==> src/rtl/wb_host_master.sv <==
// Wishbone classic (B3) single-beat initiator with per-cycle timeout.
// Ports:
//   wb_clk_i, wb_rst_i            clock, async active-high reset
//   cmd_*                         command stream in (valid/ready)
//   rsp_*                         response stream out (valid/ready)
//   wbm_*                         32-bit Wishbone initiator port
// One command in flight at a time. Every accepted command yields exactly
// one response (ack, err or timeout) unless reset intervenes.
module wb_host_master #(
  parameter int unsigned TIMEOUT = 255
) (
  input  logic        wb_clk_i,
  input  logic        wb_rst_i,
  input  logic        cmd_valid_i,
  output logic        cmd_ready_o,
  input  logic        cmd_we_i,
  input  logic [31:0] cmd_adr_i,
  input  logic [31:0] cmd_dat_i,
  input  logic [3:0]  cmd_sel_i,
  output logic        rsp_valid_o,
  input  logic        rsp_ready_i,
  output logic [31:0] rsp_dat_o,
  output logic        rsp_err_o,
  output logic        wbm_cyc_o,
  output logic        wbm_stb_o,
  output logic        wbm_we_o,
  output logic [31:0] wbm_adr_o,
  output logic [31:0] wbm_dat_o,
  output logic [3:0]  wbm_sel_o,
  input  logic [31:0] wbm_dat_i,
  input  logic        wbm_ack_i,
  input  logic        wbm_err_i
);

  // Counter is at least 1 bit so TIMEOUT = 0 (disabled) still elaborates.
  localparam int unsigned CW = (TIMEOUT == 0) ? 1 : $clog2(TIMEOUT + 1);
  localparam logic [CW-1:0] LAST = CW'((TIMEOUT == 0) ? 0 : TIMEOUT - 1);

  typedef enum logic [1:0] {IDLE, BUS, RESP} state_t;

  state_t        state;
  logic [CW-1:0] tmo_cnt;

  // Single-process FSM; every output is a register.
  always_ff @(posedge wb_clk_i or posedge wb_rst_i) begin
    if (wb_rst_i) begin
      state       <= IDLE;
      tmo_cnt     <= '0;
      cmd_ready_o <= 1'b0;
      rsp_valid_o <= 1'b0;
      rsp_dat_o   <= '0;
      rsp_err_o   <= 1'b0;
      wbm_cyc_o   <= 1'b0;
      wbm_stb_o   <= 1'b0;
      wbm_we_o    <= 1'b0;
      wbm_adr_o   <= '0;
      wbm_dat_o   <= '0;
      wbm_sel_o   <= '0;
    end else begin
      case (state)
        IDLE: begin
          // ready comes up one edge after reset release, then stays up
          if (!cmd_ready_o) begin
            cmd_ready_o <= 1'b1;
          end else if (cmd_valid_i) begin
            cmd_ready_o <= 1'b0;
            wbm_we_o    <= cmd_we_i;
            wbm_adr_o   <= cmd_adr_i;
            wbm_dat_o   <= cmd_dat_i;
            wbm_sel_o   <= cmd_sel_i;
            wbm_cyc_o   <= 1'b1;
            wbm_stb_o   <= 1'b1;
            tmo_cnt     <= '0;
            state       <= BUS;
          end
        end
        BUS: begin
          if (wbm_err_i) begin
            wbm_cyc_o   <= 1'b0;
            wbm_stb_o   <= 1'b0;
            rsp_err_o   <= 1'b1;
            rsp_dat_o   <= '0;
            rsp_valid_o <= 1'b1;
            state       <= RESP;
          end else if (wbm_ack_i) begin
            wbm_cyc_o   <= 1'b0;
            wbm_stb_o   <= 1'b0;
            rsp_err_o   <= 1'b0;
            rsp_dat_o   <= wbm_we_o ? 32'h0 : wbm_dat_i;
            rsp_valid_o <= 1'b1;
            state       <= RESP;
          end else if (TIMEOUT != 0 && tmo_cnt == LAST) begin
            wbm_cyc_o   <= 1'b0;
            wbm_stb_o   <= 1'b0;
            rsp_err_o   <= 1'b1;
            rsp_dat_o   <= '0;
            rsp_valid_o <= 1'b1;
            state       <= RESP;
          end else if (TIMEOUT != 0) begin
            tmo_cnt <= tmo_cnt + CW'(1);
          end
        end
        RESP: begin
          if (rsp_ready_i) begin
            rsp_valid_o <= 1'b0;
            cmd_ready_o <= 1'b1;
            state       <= IDLE;
          end
        end
        default: state <= IDLE;
      endcase
    end
  end

endmodule

==> config.mk <==
export PLATFORM = asap7
export DESIGN_NAME = wb_host_master
export DESIGN_NICKNAME = d
export VERILOG_FILES = /design/src/rtl/wb_host_master.sv
export SDC_FILE = /design/constraint.sdc
export NUM_CORES = 1
export LEC_CHECK = 0
export BUFFER_PORTS_ARGS = -buffer_cell BUFx2_ASAP7_75t_R
export CAP_MARGIN = 10
export CORE_ASPECT_RATIO = 1.5
export CORE_UTILIZATION = 50
export CORNER = TC
export DETAILED_ROUTE_END_ITERATION = 16
export PLACE_DENSITY = 0.93
export SYNTH_ARGS = -nofsm -noshare
export SYNTH_HDL_FRONTEND = slang
export SYNTH_SLANG_ARGS = --single-unit
==> constraint.sdc <==
# times in ps, capacitances in fF
create_clock -name wb_clk_i -period 420 [get_ports wb_clk_i]
set_input_delay 84 -clock wb_clk_i [delete_from_list [all_inputs] [get_ports wb_clk_i]]
set_output_delay 84 -clock wb_clk_i [all_outputs]
set_load 10 [all_outputs]
---- Word-level counts from Yosys, hierarchy flattened ----
Cells that the tools add are included.
word-level totals
  bits in registers ....................... 115
cells by class
  add/sub/neg operators ................... 1
  equal/unequal tests ..................... 10
  multiplexer cells ....................... 34
  reduce and logical (&&, ||, !) cells .... 12
operator list
  operator             number
  $mux 32              4
  $mux 8               5
  $pmux 8 s2           1
  $mux 1               14
  $mux 2               6
  $ne 2x2->1 const B   6
  $add 8x1->8 const B  1
  $eq 8x8->1 const B   1
  $reduce_and 4->1     2
  $pmux 1 s2           3
  $pmux 2 s3           1
  $reduce_and 3->1     2
  $reduce_and 6->1     1
  $reduce_bool 2->1    3
  $ne 4x4->1 const B   1
  $reduce_and 2->1     2
  $reduce_bool 3->1    1
  $eq 2x1->1 const B   1
  $eq 2x2->1 const B   1
  $logic_not 2->1      1

---- Logic depth before layout (Yosys ltp) ----
Gate-level depths: netlist of the first run.
  depth after elaboration ................. 5
  gate-level depth with buffers ........... 6
  gate-level depth less buffers ........... 5

---- Worst setup path after synthesis of the first run ----
No wires, ideal clock.
  path kind ............................... register to register
  start point ............................. register tmo_cnt[5]
  end point ............................... register tmo_cnt[4]
  arrival ................................. 267.6 ps
  required time ........................... 399.5 ps
  path slack .............................. 131.9 ps
  cell stages (with the launch flop) ...... 6
  period minus slack after synthesis ...... 288.1 ps
  cell sequence ........................... DFFASRHQNx1 > OR4x1 > OR5x1 > BUFx3 > AOI21x1 > OA211x2
between the ends
  cells in the longest elaborated chain, start to end .. 3
RTL lines
  item                        RTL line  text
  start, declared             42        logic [CW-1:0] tmo_cnt;
  start signal, assigned      100       tmo_cnt <= tmo_cnt + CW'(1);
  $eq 8x8->1                  92        end else if (TIMEOUT != 0 && tmo_cnt == LAST) begin
  $ne 2x2->1 (no line)        -
  $reduce_and 6->1 (no line)  -
No other way between the ends.
A chain may end at the register's enable or synchronous reset.

---- Worst setup path in the final report of the first run ----
Ends and elaborated chain as after synthesis.

==> reports/metrics.yaml, run 1 <==
setup_path:
  worst_ep_arrival_time_ps: 382
  r2r_end: "tmo_cnt[4]"
  rrSetupSlack_ps: 99
  crit_buf_inv: 1
  crit_required_ps: 481
  timing.rr.start: "tmo_cnt[5]"
  max_stage_delay_ps: 77
  cp.depth: 5
  cp_slowest_cell: "DFFASRHQNx1"
  crit_family: "simple AND/OR/NAND/NOR gates"
  critPathLaunch: "tmo_cnt[5]"
  end_kind: "flip-flop"
  crit_end: "tmo_cnt[4]"
  cp_max_fo: 9
  path_class: "reg2reg"
  cp-start-kind: "flip-flop"
  reg2regPathDepth: 5
  worstPathCellList: "OR4x1 > OR5x1 > BUFx3 > AOI21x1 > OA211x2"
timing:
  hold_viol: 0
  setup_viol_count_final: 0
  fin_crit_ps: 321
  rsz0062_at_grt: "false"
  slew_violations: 0
  period_share_pct: 76.5
  clock_skew_ps: 5.43
  worst_pin_slew_ps: 222
  maxSlewHeadroom_pct: 30.6
  fmax_ghz: 3.11
  fin_tns_setup_ps: 0
clock_network:
  cts_made_buffers: 17
  clk_pin_slew_worst_paths_ps: 14
  cts.sinks: 115
  htree_levels: 4
  insertion_delay_ps: 82
  cts_tree: "done"
  cts_buffer_depth: 2
  cts_setup_buffers: 0
  root_buffer: "BUFx4"
  ctsResizeCount: 0
  cts.hold.buffers_added: 0
floorplan:
  core_area_um2: 143
  rows: 54
  ios: 213
  dieWidth_um: 11.9
  start_util_pct: 51.2
  die_h_um: 16.8
  die_area_um2: 200
placement:
  placed_cells: 897
  io_buffers: 212
  hpwl_um: 1270
  routabilityCongestion: 0.557
layout:
  nets: 915
  layout.cells.non_filler: 928
  num-fill-cells: 681
  final_cell_mix: "BUFx2 (214), INVx1 (117), DFFASRHQNx1 (115), TIEHIx1 (115), OA21x2 (71)"
  drive_above_1_share_pct: 48.9
  final_common_cell: "BUFx2"
  diodes: 0
  areaGrowthSynthToFinish_pct: 37.4
routing:
  vias: 5592
  postRouteAntennaNets: 0
  dr.pass1.iters: 4
  drt-initial-drc-count: 174
  drc: 0
  wl_per_cell_um: 1.81
  vias_per_cell: 6.03
  wirelength_um: 1680
min_path:
  hold_path_class: "in2reg"
power:
  power.density_nw_per_um2: 20400
  total_power_mw: 2.05
  leakagePower_nw: 72.7
  ir_drop_v: 0.00743
synth:
  synth_flop_cell: "DFFASRHQNx1"
  synth_area_um2: 73.4
  ys_top_cells_by_area: "DFFASRHQNx1 (59%), OA21x2 (9.9%), OR2x2 (8.2%)"
  synth_top_area_cell: "DFFASRHQNx1"
  ys.warnings.count: 1
  ys_ff_latch: 115
  yosysTopAreaCellShare_pct: 59.4
  yosysSeqAreaShare_pct: 59.4
  ys_types: 29
  syn_avg_cell_area_um2: 0.152
  synthCells: 483
  synthArstFlopShare_pct: 100
flow_run:
  cap_violations: 0
run_status:
  outcome: "complete, no violations"
grt:
  grtUsageTotal_pct: 10.6
  grt_overflow: 0
  grt_max_degree: 71
  grt_pass1_vias: 5417
  grt_pass1_wl_um: 2660
[power by group]
group          internal (mW)  switching, mW
sequential             0.513         0.0516
combinational          0.337          0.779
clock                  0.239          0.132
total                   1.09          0.963
[worst min-delay path by stage]
stage | start | to | slack [ps] | cells after the start
after floorplan | rsp_valid_o | rsp_valid_o | 55 | 1
after global placement | rsp_valid_o | rsp_valid_o | 57 | 1
after detailed placement | rsp_valid_o | rsp_valid_o | 58 | 1
after CTS | wbm_dat_i[6] | rsp_dat_o[6] | 25 | 2
after global routing | wbm_dat_i[10] | rsp_dat_o[10] | 22 | 2
final | wbm_dat_i[6] | rsp_dat_o[6] | 26 | 2
[metrics by stage]
| stage | area [µm²] | hold slack [ps] | utilization, % | worst slack, ps |
|---|---|---|---|---|
| floorplan | 78.3 | 54.8 | - | 28.3 |
| global placement | 95.5 | 57.2 | 66.6 | 113 |
| detailed placement | 95.5 | 57.8 | 66.6 | 109 |
| CTS | 101 | 25.0 | 70.3 | 103 |
| global route | 101 | 21.8 | 70.3 | 92.3 |
| finish | 101 | 25.5 | 70.3 | 98.8 |
[synth_stat cells (3+ instances only)]
library cell	number
OA21x2	71
NOR2x1	5
INVx1	118
AO32x1	34
OA211x2	3
AO21x1	5
OR2x2	69
BUFx3	3
OR3x1	3
BUFx6f	3
OAI21x1	3
AND4x1	4
BUFx2	22
AND3x1	6
DFFASRHQNx1	115
[cell families after synthesis]
logic type / synth area share [%]
and+or+nand+nor: 12.0
DFF: 59.4
buffers and inverters: 10.3
other: 0.0596
AOI/OAI and AO/OA: 18.2
[per-layer routing]
| layer | up-vias | global-route usage, % | wire length [µm] |
|---|---|---|---|
| M2 | 2872 | 20.6 | 464 |
| M1 | 2073 | - | - |
| M6 | 0 | 0 | 0 |
| M3 | 479 | 21.0 | 834 |
| M5 | 0 | 7.30 | 189 |
| M7 | - | 0 | 0 |
| M4 | 168 | 3.49 | 195 |
[final cells by class]
| class | instances | area [µm²] | area share (%) |
|---|---|---|---|
| tie cells | 115 | 5.03 | 4.99 |
| repair buffers | 220 | 16.3 | 16.1 |
| inverters | 119 | 5.28 | 5.24 |
| well taps | 108 | 3.15 | 3.12 |
| flip-flops and latches | 115 | 43.6 | 43.3 |
| multi-input cells | 220 | 22.2 | 22.0 |
| clock inverters | 5 | 0.437 | 0.434 |
| clock buffers | 26 | 4.86 | 4.82 |
[registers in the layout, summed over array words and instances (netlist names), 2 cells and up]
register / flops
wbm_dat_o: 32
rsp_dat_o: 32
state: 2
wbm_adr_o: 32
wbm_sel_o: 4
tmo_cnt: 8
No activity file was read; power rests on OpenSTA's default activity.
==> inputs of run 2 (changes only) <==
==> constraint.sdc (replaced) <==
# times in ps, capacitances in fF
create_clock -name wb_clk_i -period 300 [get_ports wb_clk_i]
set_input_delay 60 -clock wb_clk_i [delete_from_list [all_inputs] [get_ports wb_clk_i]]
set_output_delay 60 -clock wb_clk_i [all_outputs]
set_load 10 [all_outputs]
==> run 2 against run 1 <==
Effect of this change: cell count grew 4.2%; clock power increased by 46%; via count up 5.0%; sequential cell count did not move; non-clock buffer count increased by 40; maximum frequency increased by 8.1%; power rose by 42%; largest cell class unchanged; highest routed layer unchanged.
==> reports/metrics.yaml, run 2 (synthesis gave the netlist of run 1 again) <==
clock_network:
  root_buffer: "BUFx4"  # unchanged
  cts_buffer_depth: 2  # unchanged
  htree_levels: 4  # unchanged
  cts.sinks: 115  # unchanged
  insertion_delay_ps: 83  # was 82 ps
  cts_made_buffers: 17  # unchanged
  ctsResizeCount: 0  # unchanged
  cts.hold.buffers_added: 1  # was 0
  clk_pin_slew_worst_paths_ps: 14  # about the same
  cts_setup_buffers: 0  # unchanged
  cts_tree: "done"  # unchanged
setup_path:
  path_class: "reg2reg"  # unchanged
  end_kind: "flip-flop"  # unchanged
  crit_required_ps: 374  # was 481 ps
  worstPathCellList: "OR4x1 > OR5x1 > AO21x2 > AO32x1"  # was OR4x1 > OR5x1 > BUFx3 > AOI21x1 > OA211x2
  cp_max_fo: 36  # was 9
  cp-start-kind: "flip-flop"  # unchanged
  worst_ep_arrival_time_ps: 371  # was 382 ps
  max_stage_delay_ps: 66  # was 77 ps
  cp_slowest_cell: "AO21x2"  # was DFFASRHQNx1
timing:
  fin_crit_ps: 297  # was 321 ps
  maxSlewHeadroom_pct: 63.7  # was 30.6%
  fmax_ghz: 3.37  # was 3.11 GHz
  hold_viol: 0  # unchanged
  worst_pin_slew_ps: 116  # was 222 ps
  period_share_pct: 99.0  # was 76.5%
  setup_viol_count_final: 0  # unchanged
  slew_violations: 0  # unchanged
  fin_tns_setup_ps: 0  # unchanged
  clock_skew_ps: 6.15  # was 5.43 ps
  hold_ws_ps: 4.10  # was 25.5 ps
layout:
  final_common_cell: "BUFx2"  # unchanged
  layout.cells.non_filler: 967  # was 928
  num-fill-cells: 659  # was 681
  nets: 955  # was 915
  reg_top3: "rsp_dat_o (32), wbm_adr_o (32), wbm_dat_o (32)"  # unchanged
  drive_above_1_share_pct: 51.2  # was 48.9%
  diodes: 0  # unchanged
  utilization_pct: 72.7  # was 70.3%
  final_cell_mix: "BUFx2 (245), INVx1 (117), DFFASRHQNx1 (115), TIEHIx1 (115), OA21x2 (71)"  # was BUFx2 (214), INVx1 (117), DFFASRHQNx1 (115), TIEHIx1 (115), OA21x2 (71)
  areaGrowthSynthToFinish_pct: 42.1  # was 37.4%
placement:
  io_buffers: 212  # unchanged
  placed_cells: 904  # was 897
  routabilityCongestion: 0.557  # about the same
  hpwl_um: 1300  # was 1270 µm
power:
  ir_drop_v: 0.0101  # was 0.00743 V
  power.density_nw_per_um2: 28000  # was 20400 nW/µm²
  leakagePower_nw: 77.0  # was 72.7 nW
routing:
  dr.pass1.iters: 3  # was 4
  drc: 0  # unchanged
  vias: 5873  # was 5592
  drt-initial-drc-count: 114  # was 174
  wl_per_cell_um: 1.88  # was 1.81 µm
  wl_m4_um: 201  # was 195 µm
  wirelength_um: 1820  # was 1680 µm
  wl_m2_um: 507  # was 464 µm
  postRouteAntennaNets: 0  # unchanged
  wl_m3_um: 935  # was 834 µm
  vias_per_cell: 6.07  # was 6.03
grt:
  grt_overflow: 0  # unchanged
  grt_pass1_wl_um: 2640  # was 2660 µm
  grtUsageTotal_pct: 10.5  # was 10.6%
  grt_pass1_vias: 5452  # was 5417
  grt_max_degree: 53  # was 71
floorplan:
  ios: 213  # unchanged
  die_area_um2: 200  # unchanged
  start_util_pct: 51.2  # unchanged
  core_area_um2: 143  # unchanged
  dieWidth_um: 11.9  # unchanged
  rows: 54  # unchanged
  die_h_um: 16.8  # unchanged
run_status:
  outcome: "complete, no violations"  # unchanged
flow_run:
  cap_violations: 0  # unchanged
min_path:
  hold_path_class: "in2reg"  # unchanged
[run 2: cell count changes in the layout (fill, tap and decap cells not counted)]
cell | before | now
BUFx3 | 6 | 11
BUFx10 | 20 | 24
INVx3 | 2 | 1
BUFx2 | 214 | 245
[run 2: path summary, 6_finish.rpt]
kind	startpoint	end	slack [ps]	depth (start not counted)
setup / recovery	tmo_cnt[5]	rsp_dat_o[1]	3	4
hold / removal	rsp_ready_i	state[1]	4	3
setup reg to reg	tmo_cnt[5]	rsp_dat_o[1]	3	4
hold reg to reg	rsp_valid_o	rsp_valid_o	58	1
max in group asynchronous	wb_rst_i	cmd_ready_o	176	4
min in group asynchronous	wb_rst_i	wbm_adr_o[16]	14	3
[run 2: area by class of cell]
class                   instances  area (µm²)  share of cell area, %
clock inverters                 4       0.365                  0.350
flip-flops and latches        115        43.6                   41.8
inverters                     119        5.28                   5.06
clock buffers                  26        5.12                   4.91
multi-input cells             220        22.2                   21.3
repair buffers                260        19.5                   18.7
well taps                     108        3.15                   3.02
tie cells                     115        5.03                   4.83
[run 2: worst max-delay path: cells and delay by family (launching register included)]
| kind | cells | cell delay, ps |
|---|---|---|
| AO/OA/AOI/OAI | 2 | 122 |
| AND/OR/NAND/NOR | 2 | 99 |
| flip-flops | 1 | 64 |
[run 2: metrics by stage]
stage	worst slack (ps)	area, µm²	power (mW)
after CTS	10.0	102	2.92
after global placement	15.6	96.3	2.36
after global routing	-2.89	104	2.99
after floorplan	11.9	78.4	2.07
final	2.89	104	2.92
after detailed placement	9.93	96.3	2.37
[run 2: report_power, final]
group          switching [mW]  total [mW]  internal (mW)
registers              0.0710       0.789          0.718
clock network           0.188       0.543          0.355
logic                    1.10        1.59          0.487
total                    1.36        2.92           1.56
[run 2: layer usage]
layer | up-vias | track usage [%] | share of wire (%)
M1 | 2152 | - | -
M2 | 3095 | 19.8 | 28
M3 | 461 | 21.3 | 52
M4 | 165 | 3.96 | 11
M5 | 0 | 6.73 | 9.4
M6 | 0 | 0 | 0
M7 | - | 0 | 0
==> inputs of run 3 (changes only) <==
--- a/config.mk
+++ b/config.mk
@@ -5,13 +5,14 @@
 export SDC_FILE = /design/constraint.sdc
 export NUM_CORES = 1
 export LEC_CHECK = 0
+export ABC_AREA = 1
 export BUFFER_PORTS_ARGS = -buffer_cell BUFx2_ASAP7_75t_R
 export CAP_MARGIN = 10
 export CORE_ASPECT_RATIO = 1.5
 export CORE_UTILIZATION = 50
 export CORNER = TC
 export DETAILED_ROUTE_END_ITERATION = 16
-export PLACE_DENSITY = 0.93
+export PLACE_DENSITY = 0.92
 export SYNTH_ARGS = -nofsm -noshare
 export SYNTH_HDL_FRONTEND = slang
 export SYNTH_SLANG_ARGS = --single-unit
==> run 3 against run 2 <==
Effect of this change: die area rose by 7.7%; sequential power rose by 14%; cell count rose by 13%; synthesized cell count rose by 10%; hold slack improved by 9.8 ps; maximum frequency rose by 0.57%; clock power fell by 8.7%; area after synthesis rose by 9.0%; sequential cell count did not move; clock skew fell by 0.46 ps; combinational power rose by 11%; count of clock-buffer cells in the layout fell by 7; critical path type unchanged; critical endpoint is now wbm_dat_o[20].
==> reports/metrics.yaml, run 3 <==
synth:
  yosysTopAreaCellShare_pct: 54.5  # was 59.4%
  ys_top_cells_by_area: "DFFASRHQNx1 (55%), NOR2x1 (8.6%), AO21x1 (8.1%)"  # was DFFASRHQNx1 (59%), OA21x2 (9.9%), OR2x2 (8.2%)
  yosysSeqAreaShare_pct: 54.5  # was 59.4%
  synthArstFlopShare_pct: 100  # unchanged
  ys_types: 27  # was 29
  synth_most_common_cell: "DFFASRHQNx1"  # was INVx1
  synth_top_area_cell: "DFFASRHQNx1"  # unchanged
  yosys-top-cells-count: "DFFASRHQNx1 (115), INVx1 (114), NOR2x1 (79), AO21x1 (74), NAND2x1 (46)"  # was INVx1 (118), DFFASRHQNx1 (115), OA21x2 (71), OR2x2 (69), AO32x1 (34)
  ys.warnings.count: 1  # unchanged
  ys_ff_latch: 115  # unchanged
  synth_area_um2: 79.9  # was 73.4 µm²
  syn_avg_cell_area_um2: 0.150  # was 0.152 µm²
  synth_flop_cell: "DFFASRHQNx1"  # unchanged
  synthCells: 532  # was 483
setup_path:
  crit_required_ps: 375  # was 374 ps
  cp_max_fo: 98  # was 36
  worst_ep_arrival_time_ps: 370  # was 371 ps
  path_class: "reg2reg"  # unchanged
  rrSetupSlack_ps: 5  # was 3 ps
  end_kind: "flip-flop"  # unchanged
  cp-start-kind: "flip-flop"  # unchanged
clock_network:
  cts_tree: "done"  # unchanged
  htree_levels: 4  # unchanged
  cts_made_buffers: 17  # unchanged
  insertion_delay_ps: 82  # was 83 ps
  root_buffer: "BUFx4"  # unchanged
  cts_buffer_depth: 2  # unchanged
  cts.sinks: 115  # unchanged
  clk_pin_slew_worst_paths_ps: 16  # was 14 ps
layout:
  drive_above_1_share_pct: 38.6  # was 51.2%
  multi_input_area_um2: 26.4  # was 22.2 µm²
  final_common_cell: "BUFx2"  # unchanged
  reg_top3: "rsp_dat_o (32), wbm_adr_o (32), wbm_dat_o (32)"  # unchanged
  seqCellArea_um2: 43.6  # unchanged
  diodes: 0  # unchanged
  nets: 1070  # was 955
  final_cell_mix: "BUFx2 (314), DFFASRHQNx1 (115), TIEHIx1 (115), INVx1 (113), NOR2x1 (79)"  # was BUFx2 (245), INVx1 (117), DFFASRHQNx1 (115), TIEHIx1 (115), OA21x2 (71)
  num-fill-cells: 671  # was 659
  areaGrowthSynthToFinish_pct: 42.2  # was 42.1%
  final_area_um2: 114  # was 104 µm²
power:
  power.density_nw_per_um2: 27800  # was 28000 nW/µm²
  ir_drop_v: 0.0139  # was 0.0101 V
  total_power_mw: 3.15  # was 2.92 mW
  seqPwrFrac_pct: 28.5  # was 27.0%
  switching_power_mw: 1.64  # was 1.36 mW
  intPower_mw: 1.51  # was 1.56 mW
  leakagePower_nw: 76.8  # was 77.0 nW
  comb_power_share_pct: 55.8  # was 54.4%
  swShare_pct: 52.1  # was 46.6%
  clkPwrFrac_pct: 15.7  # was 18.6%
grt:
  grtUsageTotal_pct: 10.9  # was 10.5%
  grt_pass1_vias: 6252  # was 5452
  grt_overflow: 0  # unchanged
  grt_max_degree: 99  # was 53
  grt_pass1_wl_um: 2990  # was 2640 µm
floorplan:
  core_area_um2: 158  # was 143 µm²
  die_area_um2: 215  # was 200 µm²
  start_util_pct: 50.6  # was 51.2%
  ios: 213  # unchanged
  die_h_um: 17.5  # was 16.8 µm
  dieWidth_um: 12.3  # was 11.9 µm
  rows: 57  # was 54
placement:
  placedInstanceArea_um2: 101  # was 96.3 µm²
  hpwl_um: 1290  # was 1300 µm
  io_buffers: 212  # unchanged
  routabilityCongestion: 0.546  # was 0.557
routing:
  wl_m2_um: 532  # was 507 µm
  wl_per_cell_um: 1.76  # was 1.88 µm
  wl_m4_um: 222  # was 201 µm
  wirelength_um: 1920  # was 1820 µm
  drt-initial-drc-count: 150  # was 114
  wl_m3_um: 1010  # was 935 µm
  dr.pass1.iters: 4  # was 3
  postRouteAntennaNets: 0  # unchanged
  vias: 6326  # was 5873
  drc: 0  # unchanged
  vias_per_cell: 5.80  # was 6.07
  top_layer: "M5"  # unchanged
run_status:
  outcome: "complete, no violations"  # unchanged
timing:
  fin_tns_setup_ps: 0  # unchanged
  period_share_pct: 98.5  # was 99.0%
  slew_violations: 0  # unchanged
  rsz0062_at_grt: "false"
  setup_viol_count_final: 0  # unchanged
  worst_pin_slew_ps: 187  # was 116 ps
  maxSlewHeadroom_pct: 41.7  # was 63.7%
  fin_crit_ps: 295  # was 297 ps
  fmax_ghz: 3.39  # was 3.37 GHz
  clock_skew_ps: 5.69  # was 6.15 ps
  hold_viol: 0  # unchanged
flow_run:
  cap_violations: 0  # unchanged
min_path:
  hold_path_class: "in2reg"  # unchanged
-- run 3: changes by cell type after synthesis, sizes merged, moves of 3 or more --
cell	change
OAI22	+32
AND3	-4
AO21	+68
NAND2	+44
AO32	-34
OR2	-69
OA21	-69
NOR2	+78
AND4	-3
OAI21	+10
-- run 3: metrics by stage --
step	setup WS, ps	util, %	hold WS [ps]	instances
2_1_floorplan	49.2	-	54.0	646
3_3_place_gp	38.8	63.9	55.8	954
3_5_place_dp	36.3	63.9	55.5	954
4_1_cts	29.7	71.7	0.447	1086
5_1_grt	7.14	72.0	8.59	1090
6_report	4.58	72.0	13.9	1090
-- run 3: logic make-up after synthesis --
logic type	after synthesis	synth area share [%]
AO/OA/AOI/OAI	126	16.8
other	1	0.0547
XOR/XNOR	2	0.401
flip-flops	115	54.5
AND/OR/NAND/NOR	140	15.8
buffers and inverters	148	12.4
-- run 3: power by group through the flow --
stage / registers [mW] / logic, mW / clock network, mW
2_1_floorplan: 0.885 / 1.46 / 0
3_3_place_gp: 0.901 / 1.70 / 0
3_5_place_dp: 0.905 / 1.71 / 0
4_1_cts: 0.896 / 1.74 / 0.501
5_1_grt: 0.911 / 1.81 / 0.517
6_report: 0.899 / 1.76 / 0.496
-- run 3: layout make-up --
cell class	instances	share of cell area (%)
clock buffer	19	3.30
tie	115	4.43
tap	114	2.93
inverter	120	4.79
sequential	115	38.4
clock inverter	13	1.26
timing repair buffer	326	21.7
multi-input combinational	268	23.3
-- run 3: critical path: stages (launching register included) --
cell and delay [ps]:
DFFASRHQNx1 71, AND4x2 57, BUFx24 38, NOR2x1 31, AO21x1 30
-- run 3: repair_timing --
action | CTS | global route
gates resized for setup | 0 | 1
hold buffers | 100 | 2
endpoints found under the hold margin | 101 | 2
setup endpoints to repair | 0 | 32
setup buffers | 0 | 2
-- run 3: worst paths after layout --
| kind | to | depth (start not counted) | startpoint |
|---|---|---|---|
| min in group asynchronous | rsp_dat_o[0] | 3 | wb_rst_i |
| worst min-delay path | rsp_dat_o[8] | 4 | wbm_dat_i[8] |
| worst max register to register | wbm_dat_o[20] | 4 | state[1] |
| max in group asynchronous | wbm_adr_o[31] | 4 | wb_rst_i |
| worst min register to register | rsp_dat_o[5] | 1 | rsp_dat_o[5] |
| worst max-delay path | wbm_dat_o[20] | 4 | state[1] |
-- run 3: metal layers --
layer | track usage [%] | vias to the layer above
M5 | 5.10 | 0
M3 | 23.9 | 515
M2 | 20.9 | 3283
M6 | 0 | 0
M7 | 0 | -
M4 | 3.66 | 154
M1 | - | 2374
